## src/rtl/ttt_pkg.sv

```systemverilog
// Shared types for the tic-tac-toe controller: cell codes, board layout,
// controller states and small helpers for building cells and boards.
package ttt_pkg;

    // bit1 = occupied, bit0 = owner (0 = X, 1 = O)
    typedef enum logic [1:0] {
        EMPTY = 2'b00,
        X     = 2'b10,
        O     = 2'b11
    } cell_t;

    typedef cell_t [8:0] board_t;

    typedef enum logic [1:0] {
        IDLE      = 2'd0,
        WAIT_MOVE = 2'd1,
        CHECK     = 2'd2,
        GAME_OVER = 2'd3
    } ctrl_state_t;

    typedef enum logic {
        PLAYER_X = 1'b0,
        PLAYER_O = 1'b1
    } player_t;

    localparam logic [3:0] LAST_CELL = 4'd8;

    function automatic cell_t player_cell(input logic player);
        return player ? O : X;
    endfunction

    function automatic board_t empty_board();
        board_t b;
        for (int i = 0; i < 9; i++) begin
            b[i] = EMPTY;
        end
        return b;
    endfunction

endpackage

```

## src/rtl/ttt_turn_timer.sv

```systemverilog
// Per-turn down-counter. expire_o flags the last cycle of a turn (count == 1);
// the owner decides whether that cycle actually counts down.
module ttt_turn_timer #(
    parameter int unsigned  TURN_TIMEOUT = 50_000_000,
    localparam int unsigned CW           = $clog2(TURN_TIMEOUT + 1)
) (
    input  logic          clk_i,
    input  logic          rst_n_i,
    input  logic          load_i,
    input  logic          en_i,
    output logic          expire_o,
    output logic [CW-1:0] count_o
);

    logic [CW-1:0] count_q;

    always_ff @(posedge clk_i or negedge rst_n_i) begin
        if (!rst_n_i) begin
            count_q <= '0;
        end else if (load_i) begin
            count_q <= CW'(TURN_TIMEOUT);
        end else if (en_i && (count_q != '0)) begin
            count_q <= count_q - CW'(1);
        end
    end

    assign expire_o = (count_q == CW'(1));
    assign count_o  = count_q;

endmodule

```

## src/rtl/ttt_turn_controller.sv

```systemverilog
// Tic-tac-toe match sequencer: owns the board, takes one move per turn,
// rejects illegal moves, samples the end detector and enforces a turn timeout.
module ttt_turn_controller
    import ttt_pkg::*;
#(
    parameter int unsigned  TURN_TIMEOUT = 50_000_000,
    parameter logic         FIRST_PLAYER = 1'b0,
    localparam int unsigned TW           = $clog2(TURN_TIMEOUT + 1)
) (
    input  logic            clk_i,
    input  logic            rst_n_i,
    input  logic            start_i,
    input  logic            move_valid_i,
    input  logic [3:0]      move_pos_i,
    output logic            move_ready_o,
    output logic            move_reject_o,
    output logic [8:0][1:0] board_o,
    output logic            turn_o,
    input  logic            game_end_i,
    input  logic            tie_i,
    input  logic            winner_i,
    output logic            game_over_o,
    output logic            tie_o,
    output logic            winner_o,
    output logic            timeout_o,
    output logic [TW-1:0]   time_left_o,
    output logic [1:0]      state_o
);

    ctrl_state_t   state_q, state_d;
    board_t        board_q;
    logic          turn_q;
    logic          game_over_q, tie_q, winner_q;
    logic          reject_q, timeout_q;
    logic          pos_legal, move_accept, move_bad;
    logic          timer_en, timer_load, timer_expire, timeout_fire;
    logic          end_turn, latch_verdict;
    logic [TW-1:0] time_left;

    assign pos_legal = (move_pos_i <= LAST_CELL) && (board_q[move_pos_i] == EMPTY);

    always_ff @(posedge clk_i or negedge rst_n_i) begin
        if (!rst_n_i) begin
            state_q <= IDLE;
        end else begin
            state_q <= state_d;
        end
    end

    // Handshake: a move transfers on a rising edge where move_valid_i and
    // move_ready_o are both high; ready is only offered in WAIT_MOVE and is
    // withdrawn while start_i is high so a restart always wins over a move.
    always_comb begin
        state_d       = state_q;
        move_ready_o  = 1'b0;
        move_accept   = 1'b0;
        move_bad      = 1'b0;
        timer_en      = 1'b0;
        end_turn      = 1'b0;
        latch_verdict = 1'b0;
        case (state_q)
            WAIT_MOVE: begin
                move_ready_o = ~start_i;
                if (move_valid_i && !start_i) begin
                    if (pos_legal) begin
                        move_accept = 1'b1;
                        state_d     = CHECK;
                    end else begin
                        move_bad = 1'b1;
                    end
                end
                timer_en = ~move_accept & ~start_i;
            end
            CHECK: begin
                if (game_end_i) begin
                    latch_verdict = 1'b1;
                    state_d       = GAME_OVER;
                end else begin
                    end_turn = 1'b1;
                    state_d  = WAIT_MOVE;
                end
            end
            IDLE, GAME_OVER: state_d = state_q;
            default:         state_d = IDLE;
        endcase
        if (start_i) begin
            state_d       = WAIT_MOVE;
            end_turn      = 1'b0;
            latch_verdict = 1'b0;
        end
    end

    // An accepted move suppresses timer_en, so it beats a same-cycle expiry.
    assign timeout_fire = timer_en & timer_expire;
    assign timer_load   = start_i | timeout_fire | end_turn;

    ttt_turn_timer #(
        .TURN_TIMEOUT(TURN_TIMEOUT)
    ) u_timer (
        .clk_i   (clk_i),
        .rst_n_i (rst_n_i),
        .load_i  (timer_load),
        .en_i    (timer_en),
        .expire_o(timer_expire),
        .count_o (time_left)
    );

    always_ff @(posedge clk_i or negedge rst_n_i) begin
        if (!rst_n_i) begin
            board_q     <= empty_board();
            turn_q      <= FIRST_PLAYER;
            game_over_q <= 1'b0;
            tie_q       <= 1'b0;
            winner_q    <= 1'b0;
            reject_q    <= 1'b0;
            timeout_q   <= 1'b0;
        end else begin
            reject_q  <= move_bad;
            timeout_q <= timeout_fire;
            if (start_i) begin
                board_q     <= empty_board();
                turn_q      <= FIRST_PLAYER;
                game_over_q <= 1'b0;
                tie_q       <= 1'b0;
                winner_q    <= 1'b0;
            end else begin
                if (move_accept) begin
                    board_q[move_pos_i] <= player_cell(turn_q);
                end
                if (timeout_fire || end_turn) begin
                    turn_q <= ~turn_q;
                end
                if (latch_verdict) begin
                    game_over_q <= 1'b1;
                    tie_q       <= tie_i;
                    winner_q    <= winner_i;
                end
            end
        end
    end

    assign board_o       = board_q;
    assign turn_o        = turn_q;
    assign move_reject_o = reject_q;
    assign timeout_o     = timeout_q;
    assign game_over_o   = game_over_q;
    assign tie_o         = tie_q;
    assign winner_o      = winner_q;
    assign time_left_o   = time_left;
    assign state_o       = state_q;

endmodule
```

## config.mk

```make
export PLATFORM = ihp-sg13g2
export DESIGN_NAME = ttt_turn_controller
export DESIGN_NICKNAME = d
export VERILOG_FILES = /design/src/rtl/ttt_pkg.sv /design/src/rtl/ttt_turn_timer.sv /design/src/rtl/ttt_turn_controller.sv
export SDC_FILE = /design/constraint.sdc
export NUM_CORES = 1
export LEC_CHECK = 0
export BUFFER_PORTS_ARGS = -buffer_cell sg13g2_buf_1
export CELL_PAD_IN_SITES_DETAIL_PLACEMENT = 0
export CELL_PAD_IN_SITES_GLOBAL_PLACEMENT = 1
export CORE_ASPECT_RATIO = 1.4
export CORE_MARGIN = 25
export CORE_UTILIZATION = 42
export DETAILED_ROUTE_END_ITERATION = 16
export GPL_TIMING_DRIVEN = 0
export PLACE_DENSITY_LB_ADDON = 0.12
export SETUP_SLACK_MARGIN = 0.3
export SLEW_MARGIN = 20
export SYNTH_ARGS = -nofsm -noshare
export SYNTH_HDL_FRONTEND = slang
export SYNTH_HIERARCHICAL = 1
export SYNTH_SLANG_ARGS = --single-unit
```

## constraint.sdc

```tcl
create_clock -name clk_i -period 3.8 [get_ports clk_i]
set_input_delay 0.38 -clock clk_i [delete_from_list [all_inputs] [get_ports clk_i]]
set_output_delay 0.38 -clock clk_i [all_outputs]
set_load 0.005 [all_outputs]
```

==> flow_metrics.py, run 1 <==
metrics = {
    "setup_path": {
        "path_max_fanout": 8,
        "crit_arrival_ns": 2.65,
        "cp-start-kind": "input port",
        "critical_path_class": "input port to flop",
        "cp.required_ns": 3.92,
        "cp-end-kind": "flop",
        "ff2ff_path_depth": 13,
    },
    "placement": {
        "place_congestion": 0.5255,
        "place_inst": 360,
        "post-dp-hpwl_mm": 8.331,
        "preCtsSetupSlack_ns": 1.000,
        "io_buffers": 62,
    },
    "clock_tree": {
        "cts_buffers": 9,
        "cts_resized": 0,
        "htree_levels": 3,
        "root_buffer": "buf_4",
        "cts_tree": "built",
        "cts.sinks": 52,
        "postCtsSetupRepairBufs": 0,
        "clk_latency_ns": 0.24,
        "cts_hold_buffers": 0,
        "clock_path_buffers": 2,
        "clk_pin_slew_worst_paths_ns": 0.05,
    },
    "floorplanning": {
        "dieArea_mm2": 0.02461,
        "coreArea_mm2": 0.01080,
        "n_tap_cell": 0,
        "die_y_um": 175.9,
        "die_width_um": 139.9,
        "pin_count": 64,
        "start_util_pct": 44.04,
        "rows": 32,
    },
    "sta": {
        "tightest_slew_ns": 0.3715,
        "timing.setup.tns_ns": 0,
        "finalCritPeriodShare_pct": 66.58,
        "slew_headroom_pct": 85.18,
        "setup_viol": 0,
        "finClkSkew_ns": 0.005482,
        "drv_fanout": 0,
        "drv_slew": 0,
        "fmax_mhz": 395.3,
        "min_period_ns": 2.530,
        "setup_slack_ns": 1.270,
        "rsz0062_at_grt": "no",
        "hold_viol": 0,
    },
    "final_layout": {
        "antenna_cells": 0,
        "syn_to_final_growth_pct": 15.57,
        "nFillCells": 654,
        "drive_above_1_share_pct": 5.898,
        "mostFrequentLayoutCell": "buf_1",
        "final_cells": 373,
        "layout_common_cells": "buf_1, dfrbpq_1, o21ai_1",
        "fin_nets": 382,
    },
    "power": {
        "pwr_density_cell_mw_per_mm2": 191.7,
        "p_leak_nw": 347.4,
        "peakVddDrop_v": 0.0009362,
        "p_total_mw": 1.053,
    },
    "synth": {
        "synth_seq_cells": 52,
        "synth_cell_types": 33,
        "ys_seq_area_share_pct": 53.57,
        "synth_fp_nets": 290,
        "synth_warnings": 4,
        "avgSynthCellArea_um2": 17.04,
        "syn-instance-count": 279,
        "syn_area_mm2": 0.004756,
    },
    "routing": {
        "final_antenna_net_count": 0,
        "via_count": 2310,
        "first_pass_iters": 4,
        "drcViolationCount": 0,
        "routed_via_density": 6.193,
        "wl_per_cell_um": 28.26,
        "drt_iter0_drc": 178,
        "drt-total-wl_mm": 10.54,
    },
    "global_routing": {
        "grt_usage_pct": 6.006,
        "gr-total-overflow": 0,
        "antenna_found_initial": 0,
        "grt_max_degree": 9,
        "grt_pass1_vias": 2360,
        "grt_pass1_wl_mm": 16.25,
    },
    "hold_path": {
        "hold_depth": 2,
        "hold_path_class": "flop to flop",
    },
    "job": {
        "drv_cap": 0,
    },
    "outcome": {
        "outcome": "finished clean",
    },
}
logic make-up (layout without fill, tap and decap cells):
| kind of cell | count (synthesis) | count (layout) | synth area share (%) |
|---|---|---|---|
| DFF | 52 | 52 | 53.57 |
| and+or+nand+nor | 138 | 138 | 27.81 |
| muxes | 6 | 6 | 2.289 |
| xor gates and xnor gates | 5 | 5 | 1.526 |
| buffers and inverters | 20 | 114 | 3.281 |
| AOI/OAI and AO/OA | 58 | 58 | 11.52 |
worst max-delay path, cell delays in order:
cell and delay [ns]:
buf_1 0.08, buf_1 0.17, or2_1 0.13, buf_8 0.09, o21ai_1 0.08, a221oi_1 0.26, nor3_2 0.18, nor2b_1 0.14
nand2b_2 0.07, buf_1 0.15, nor4_2 0.28, nand3_1 0.26, nor4_1 0.19, mux2_1 0.20
flip-flops by register name, indices dropped and copies added, names as in the netlist:
name	count
u_timer/count_o	26
board_o	18
state_o	2
game_over_o	1
move_reject_o	1
tie_o	1
timeout_o	1
turn_o	1
winner_o	1
Yosys cell counts:
library cell | count | area [µm²]
or4_1 | 3 | 43.55
nor2b_1 | 7 | 63.50
dfrbpq_1 | 52 | 2547
nand2b_2 | 1 | 14.52
or3_1 | 6 | 76.20
or2_2 | 1 | 10.89
o21ai_1 | 27 | 244.9
and3_1 | 2 | 25.40
nand3_1 | 13 | 117.9
nor3_1 | 13 | 117.9
or2_1 | 6 | 54.43
nor2_1 | 19 | 137.9
xor2_1 | 3 | 43.55
nand4_1 | 1 | 10.89
xnor2_1 | 2 | 29.03
or3_2 | 1 | 14.52
buf_1 | 6 | 43.55
nand3b_1 | 2 | 25.40
a21oi_1 | 26 | 235.9
nand2_1 | 23 | 166.9
and2_1 | 5 | 45.36
nor4_1 | 10 | 108.9
inv_1 | 11 | 59.88
mux2_1 | 6 | 108.9
nand2_2 | 1 | 10.89
nor4_2 | 3 | 65.32
or4_2 | 1 | 16.33
a221oi_1 | 2 | 29.03
nand2b_1 | 18 | 163.3
nor3_2 | 2 | 32.66
buf_4 | 2 | 29.03
buf_8 | 1 | 23.59
a21o_1 | 3 | 38.10
through the flow:
stage	area [µm²]	utilization, %	hold slack [ns]
3_5_place_dp	5343	49.48	0.2863
6_report	5496	50.89	0.2930
5_1_grt	5496	50.89	0.3049
3_3_place_gp	5206	48.20	0.2806
4_1_cts	5496	50.89	0.2997
2_1_floorplan	4756	-	0.2774
where the power goes:
part	switching, mW	internal (mW)	total [mW]
Combinational	0.0546	0.0371	0.0917
Clock	0.121	0.0906	0.212
Sequential	0.0111	0.739	0.750
Total	0.186	0.867	1.05
metal layers:
metal   track usage [%]  wire (µm)  vias up
Metal5                0          0        -
Metal3            8.566       4392       41
Metal1                -          -     1204
Metal2            16.37       5768     1065
Metal4                0        381        0
worst paths after layout:
kind | startpoint | to | slack, ns
setup reg to reg | u_timer/count_o[20] | u_timer/count_o[0] | 1.49
hold reg to reg | game_over_o | game_over_o | 0.29
setup / recovery | move_pos_i[0] | u_timer/count_o[23] | 1.27
max in group asynchronous | rst_n_i | board_o[11] | 2.81
min in group asynchronous | rst_n_i | u_timer/count_o[20] | 0.63
hold / removal | game_over_o | game_over_o | 0.29
area by class of cell:
cell class	instances	area [µm²]	share of cell area, %
multi-input combinational	207	2052	37.34
timing repair buffer	81	587.9	10.70
clock buffer	9	130.6	2.377
sequential	52	2547	46.35
buffer	9	96.16	1.750
clock inverter	4	21.77	0.3962
inverter	11	59.88	1.089
No activity file was read; power rests on OpenSTA's default activity.
==> run 2, diff against run 1 <==
CORE_UTILIZATION = 39   (was 42)
clock period = 2.25 ns   (was 3.8 ns; I/O delays follow)
==> flow_metrics.py, run 2 (synthesis gave the netlist of run 1 again) <==
metrics = {
    "setup_path": {
        "cp_common_cell": "buf_4",
        "reg2reg_slack_ns": 0.44,
        "cp.depth": 13,
        "r2r_end": "u_timer/count_o[5]",
        "cp-end-kind": "flop",
        "path_max_fanout": 8,
        "ff2ff_path_depth": 13,
        "critical_path_class": "flop to flop",
        "startpoint": "u_timer/count_o[22]",
        "cp_slowest_stage_delay_ns": 0.22,
        "cp-start-kind": "flop",
        "worstSetupEndpoint": "u_timer/count_o[5]",
        "path_buf_inv": 6,
        "crit_arrival_ns": 1.94,
        "cp_top_family": "simple AND/OR/NAND/NOR gates",
        "timing.rr.start": "u_timer/count_o[22]",
        "cp.required_ns": 2.38,
        "crit_path_cell_trace": "nor4_2 -> nand3_1 -> buf_1 -> buf_4 -> nor3_2 -> and2_1 -> nand2_1 -> o21ai_1 -> buf_4 -> inv_2 -> buf_1 -> buf_4 -> and2_1",
        "slowest_stage": "dfrbpq_2",
    },
    "floorplanning": {
        "pin_count": 64,
        "die_width_um": 143.3,
        "die_y_um": 180.7,
        "start_util_pct": 39.94,
        "dieArea_mm2": 0.02589,
        "n_tap_cell": 0,
        "rows": 34,
        "coreArea_mm2": 0.01191,
    },
    "sta": {
        "tightest_slew_ns": 0.2361,
        "min_period_ns": 1.812,
        "finClkSkew_ns": 0.003214,
        "timing.setup.tns_ns": 0,
        "rsz0062_at_grt": "yes",
        "finalCritPeriodShare_pct": 80.55,
        "fmax_mhz": 551.7,
        "drv_fanout": 0,
        "hold_slack_ns": 0.1591,
        "slew_headroom_pct": 90.58,
        "hold_viol": 0,
        "drv_slew": 0,
        "setup_viol": 0,
    },
    "clock_tree": {
        "cts.sinks": 52,
        "htree_levels": 3,
        "root_buffer": "buf_4",
        "cts_tree": "built",
        "cts_buffers": 9,
        "clk_latency_ns": 0.24,
        "clk_pin_slew_worst_paths_ns": 0.05,
        "clock_path_buffers": 2,
        "cts_hold_buffers": 0,
    },
    "routing": {
        "final_antenna_net_count": 0,
        "drt-metal2-wl_mm": 6.416,
        "wl_metal3_mm": 4.299,
        "first_pass_iters": 4,
        "drt-total-wl_mm": 10.79,
        "via_count": 2317,
        "wl_per_cell_um": 27.75,
        "drcViolationCount": 0,
        "metal4WireLength_um": 78,
        "drt_iter0_drc": 141,
        "routed_via_density": 5.956,
    },
    "final_layout": {
        "nFillCells": 744,
        "syn_to_final_growth_pct": 19.84,
        "antenna_cells": 0,
        "final_cells": 389,
        "layout_common_cells": "buf_1, dfrbpq_1, o21ai_1",
        "fin_nets": 398,
        "mostFrequentLayoutCell": "buf_1",
        "drive_above_1_share_pct": 9.512,
        "largest_register_ffs": 26,
    },
    "hold_path": {
        "hold_path_class": "input port to flop",
    },
    "global_routing": {
        "grt_max_degree": 9,
        "grt_pass1_wl_mm": 16.58,
        "grt_pass1_vias": 2413,
        "grt_usage_pct": 5.847,
        "gr-total-overflow": 0,
        "antenna_found_initial": 0,
    },
    "placement": {
        "io_buffers": 62,
        "post-dp-hpwl_mm": 8.458,
        "place_congestion": 0.5000,
        "place_inst": 360,
    },
    "power": {
        "peakVddDrop_v": 0.003028,
        "power.share.clock_pct": 20.0,
        "combPwrFrac_pct": 9.2,
        "sequentialPowerShare_pct": 70.8,
        "p_switching_uw": 317.6,
        "intPower_mw": 1.470,
        "pwr_density_cell_mw_per_mm2": 313.8,
        "p_leak_nw": 404.5,
        "p_total_mw": 1.788,
        "switching_share_pct": 17.76,
    },
    "job": {
        "drv_cap": 0,
    },
    "outcome": {
        "outcome": "finished clean",
    },
}
==> run 2: changes by cell type in the layout (fill, tap and decap cells not counted), moves of 2 or more <==
cell / delta
buf_2: +2
buf_1: +10
nor4_1: -3
nor4_2: +3
dfrbpq_1: -2
buf_4: +4
dfrbpq_2: +2
==> run 2: final cells by class <==
| type | count | area, µm² | share of cell area, % |
|---|---|---|---|
| inverter | 11 | 61.69 | 1.082 |
| clock inverter | 4 | 21.77 | 0.3820 |
| buffer | 9 | 96.16 | 1.687 |
| sequential | 52 | 2551 | 44.76 |
| multi-input combinational | 207 | 2101 | 36.87 |
| clock buffer | 9 | 130.6 | 2.292 |
| timing repair buffer | 97 | 736.6 | 12.93 |
==> run 2: what timing repair did <==
| action | CTS | global route |
|---|---|---|
| endpoints found under the setup margin | 26 | 22 |
| gates cloned | 0 | 0 |
| setup buffers | 10 | 6 |
| gates resized for setup | 7 | 10 |
| pin swaps | 8 | 7 |
==> run 2: worst min path at each step <==
| stage | cells past startpoint | start | to |
|---|---|---|---|
| global route | 3 | winner_i | winner_o |
| CTS | 3 | tie_i | tie_o |
| finish | 3 | winner_i | winner_o |
| floorplan | 2 | board_o[17] | board_o[17] |
| global placement | 2 | game_over_o | game_over_o |
| detailed placement | 2 | board_o[11] | board_o[11] |
==> run 2: metal layers <==
metal   vias to the layer above  global-route usage [%]  share of wire [%]
Metal5                        -                       0                  0
Metal4                        0                       0               0.72
Metal3                       22                   8.166                 40
Metal2                     1056                   15.97                 59
Metal1                     1239                       -                  -
==> run 2: power by group through the flow <==
| stage | registers (mW) | logic, mW | clock network [mW] |
|---|---|---|---|
| finish | 1.27 | 0.165 | 0.357 |
| global route | 1.27 | 0.186 | 0.405 |
| CTS | 1.27 | 0.162 | 0.370 |
| detailed placement | 1.28 | 0.158 | 0 |
| global placement | 1.29 | 0.146 | 0 |
| floorplan | 1.28 | 0.0852 | 0 |
==> run 2: metrics by stage <==
stage / setup WS (ns) / util, % / area, µm²
finish: 0.4375 / 47.87 / 5699
global route: 0.3057 / 47.87 / 5699
CTS: 0.3182 / 47.14 / 5612
detailed placement: -0.2784 / 44.88 / 5343
global placement: -0.1841 / 43.72 / 5206
floorplan: 0.4183 / - / 4756
==> run 2: worst min-delay path, stage by stage <==
cell     delay (ns)
buf_1          0.05
nand3_1        0.04
a21oi_1        0.05
==> run 3, diff against run 2 <==
ABC_AREA = 1   (was not set)
clock period = 1.6 ns   (was 2.25 ns; I/O delays follow)
==> flow_metrics.py, run 3 <==
metrics = {
    "outcome": {
        "outcome": "finished clean",
    },
    "synth": {
        "syn_area_mm2": 0.005338,
        "syn-instance-count": 386,
        "synth_top_flop_cell": "dfrbpq_1",
        "synth_top_area_share_pct": 47.72,
        "synth_largest_area_cell": "dfrbpq_1",
        "synth_fp_nets": 397,
        "synth_top_cells_by_count": "nand2_1, dfrbpq_1, nand3_1, nor2_1, inv_1",
        "avgSynthCellArea_um2": 13.83,
        "yosys-mux-area-fraction_pct": 0,
        "ys_seq_area_share_pct": 47.72,
        "synth-xor-area-share_pct": 2.447,
        "synth_comb_area_leader": "simple AND/OR/NAND/NOR gates",
        "synth_most_common_cell": "nand2_1",
        "synth_compound_area_share_pct": 5.710,
        "synth_warnings": 4,
        "synthTopCellsByArea": "dfrbpq_1, nand2_1, nand3_1, nor2_1, inv_1",
        "synth-simple-area-share_pct": 37.53,
        "synth_seq_cells": 52,
        "synth_cell_types": 24,
    },
    "setup_path": {
        "ff2ff_path_depth": 20,
        "path_max_fanout": 2,
        "critical_path_class": "flop to flop",
        "cp_common_cell": "buf_1",
        "cp_slowest_stage_delay_ns": 0.20,
        "crit_path_cell_trace": "inv_2 -> buf_1 -> buf_1 -> buf_1 -> buf_1 -> buf_1 -> buf_1 -> buf_1 -> buf_1 -> buf_1 -> buf_1 -> buf_1 -> buf_1 -> buf_1 -> buf_1 -> buf_1 -> buf_2 -> buf_2 -> nand2_2 -> nand2_2",
        "cp-end-kind": "flop",
        "crit_arrival_ns": 1.67,
        "slowest_stage": "dfrbpq_2",
        "cp.required_ns": 1.73,
        "cp-start-kind": "flop",
    },
    "hold_path": {
        "hold_path_class": "input port to flop",
        "hold_depth": 3,
    },
    "placement": {
        "io_buffers": 63,
        "place_inst": 470,
        "preCtsSetupSlack_ns": -0.5019,
        "place_congestion": 0.5133,
        "post-dp-hpwl_mm": 10.09,
    },
    "sta": {
        "drv_slew": 0,
        "min_period_ns": 1.545,
        "slew_headroom_pct": 88.73,
        "rsz0062_at_grt": "yes",
        "tightest_slew_ns": 0.2827,
        "fmax_mhz": 647.3,
        "setup_slack_ns": 0.05518,
        "hold_viol": 0,
        "setup_viol": 0,
        "drv_fanout": 0,
        "finalCritPeriodShare_pct": 96.55,
        "finClkSkew_ns": 0.005139,
    },
    "floorplanning": {
        "rows": 36,
        "start_util_pct": 39.86,
        "coreArea_mm2": 0.01339,
        "die_y_um": 188.4,
        "n_tap_cell": 0,
        "die_width_um": 148.9,
        "pin_count": 64,
        "dieArea_mm2": 0.02805,
    },
    "routing": {
        "drt-metal2-wl_mm": 7.818,
        "routed_via_density": 5.494,
        "via_count": 3214,
        "metal4WireLength_um": 815,
        "drt_iter0_drc": 189,
        "wl_per_cell_um": 24.47,
        "final_antenna_net_count": 0,
        "drt-total-wl_mm": 14.32,
        "drcViolationCount": 0,
        "first_pass_iters": 4,
        "wl_metal3_mm": 5.672,
    },
    "global_routing": {
        "antenna_found_initial": 0,
        "grt_pass1_wl_mm": 21.47,
        "gr-total-overflow": 0,
        "grt_pass1_vias": 3178,
        "grt_usage_pct": 6.881,
        "grt_max_degree": 9,
    },
    "final_layout": {
        "layout_common_cells": "buf_1, nand2_1, nand3_1",
        "mostFrequentLayoutCell": "buf_1",
        "antenna_cells": 0,
        "largest_register_ffs": 26,
        "drive_above_1_share_pct": 24.79,
        "syn_to_final_growth_pct": 42.35,
        "fin_nets": 594,
        "nFillCells": 788,
        "final_cells": 585,
    },
    "clock_tree": {
        "clk_pin_slew_worst_paths_ns": 0.05,
        "clk_latency_ns": 0.24,
        "root_buffer": "buf_4",
        "cts_hold_buffers": 0,
        "cts_tree": "built",
        "htree_levels": 3,
        "cts.sinks": 52,
        "cts_buffers": 9,
        "clock_path_buffers": 2,
    },
    "power": {
        "p_leak_nw": 401.8,
        "peakVddDrop_v": 0.006332,
        "pwr_density_cell_mw_per_mm2": 453.3,
    },
    "job": {
        "drv_cap": 0,
    },
}
## run 3: cell count changes in the layout (fill, tap and decap cells not counted), moves of 20 or more
| cell | delta |
|---|---|
| buf_1 | +68 |
| nand2_2 | +44 |
| nand3_1 | +38 |
| nand2_1 | +34 |
| inv_1 | +25 |
| dfrbpq_1 | -21 |
| dfrbpq_2 | +21 |
| nor2_2 | +21 |
| nor2_1 | +20 |
## run 3: report_power, final
group / total [mW] / internal (mW) / switching, mW
Combinational: 0.939 / 0.444 / 0.495
Clock: 0.520 / 0.216 / 0.304
Sequential: 1.98 / 1.91 / 0.0729
Total: 3.44 / 2.57 / 0.872
## run 3: timing repair
item / CTS / global route
setup buffers: 56 / 46
endpoints found under the setup margin: 37 / 44
pin swaps: 26 / 34
gates resized for setup: 76 / 55
## run 3: per-layer routing
layer	GRT usage [%]	up-vias	share of wire, %
Metal5	0	-	0.063
Metal4	0.1613	4	5.7
Metal3	10.30	104	40
Metal2	17.86	1419	55
Metal1	-	1687	-
## run 3: cell families (layout without fill, tap and decap cells)
family                 Yosys count  count (layout)
buffers and inverters           50             249
XOR/XNOR                         9               9
AND/OR/NAND/NOR                243             243
flip-flops                      52              52
AO/OA/AOI/OAI                   32              32
## run 3: worst paths after layout
| path | startpoint | end | slack [ns] |
|---|---|---|---|
| max in group asynchronous | rst_n_i | board_o[12] | 0.62 |
| hold / removal | tie_i | tie_o | 0.09 |
| hold reg to reg | game_over_o | game_over_o | 0.30 |
| setup / recovery | u_timer/count_o[0] | u_timer/count_o[0] | 0.06 |
| setup reg to reg | u_timer/count_o[0] | u_timer/count_o[0] | 0.06 |
| min in group asynchronous | rst_n_i | u_timer/count_o[3] | 0.40 |
## run 3: area by class of cell
type	instances	area, µm²	share of cell area [%]
clock inverters	4	21.77	0.2865
clock buffers	9	130.6	1.719
inverters	40	254.0	3.343
flip-flops and latches	52	2589	34.07
repair buffers	186	1680	22.11
plain buffers	10	259.5	3.415
multi-input cells	284	2664	35.05
## run 3: per-stage QoR
| stage | utilization (%) | area (µm²) | setup TNS [ns] | power, mW | hold WS (ns) |
|---|---|---|---|---|---|
| 2_1_floorplan | - | 5380 | 0 | 2.367 | 0.2456 |
| 3_3_place_gp | 43.59 | 5837 | -6.914 | 2.577 | 0.2818 |
| 3_5_place_dp | 44.73 | 5989 | -11.55 | 2.598 | 0.2864 |
| 4_1_cts | 52.14 | 6982 | 0 | 3.290 | 0.07185 |
| 5_1_grt | 56.75 | 7599 | -0.1091 | 3.635 | 0.06073 |
| 6_report | 56.75 | 7599 | 0 | 3.444 | 0.08760 |
## run 3: critical path: cells and delay by family (launching register included)
family        cells  cell delay [ns]
simple gates      2             0.08
flops             1             0.20
buf+inv          18             1.13
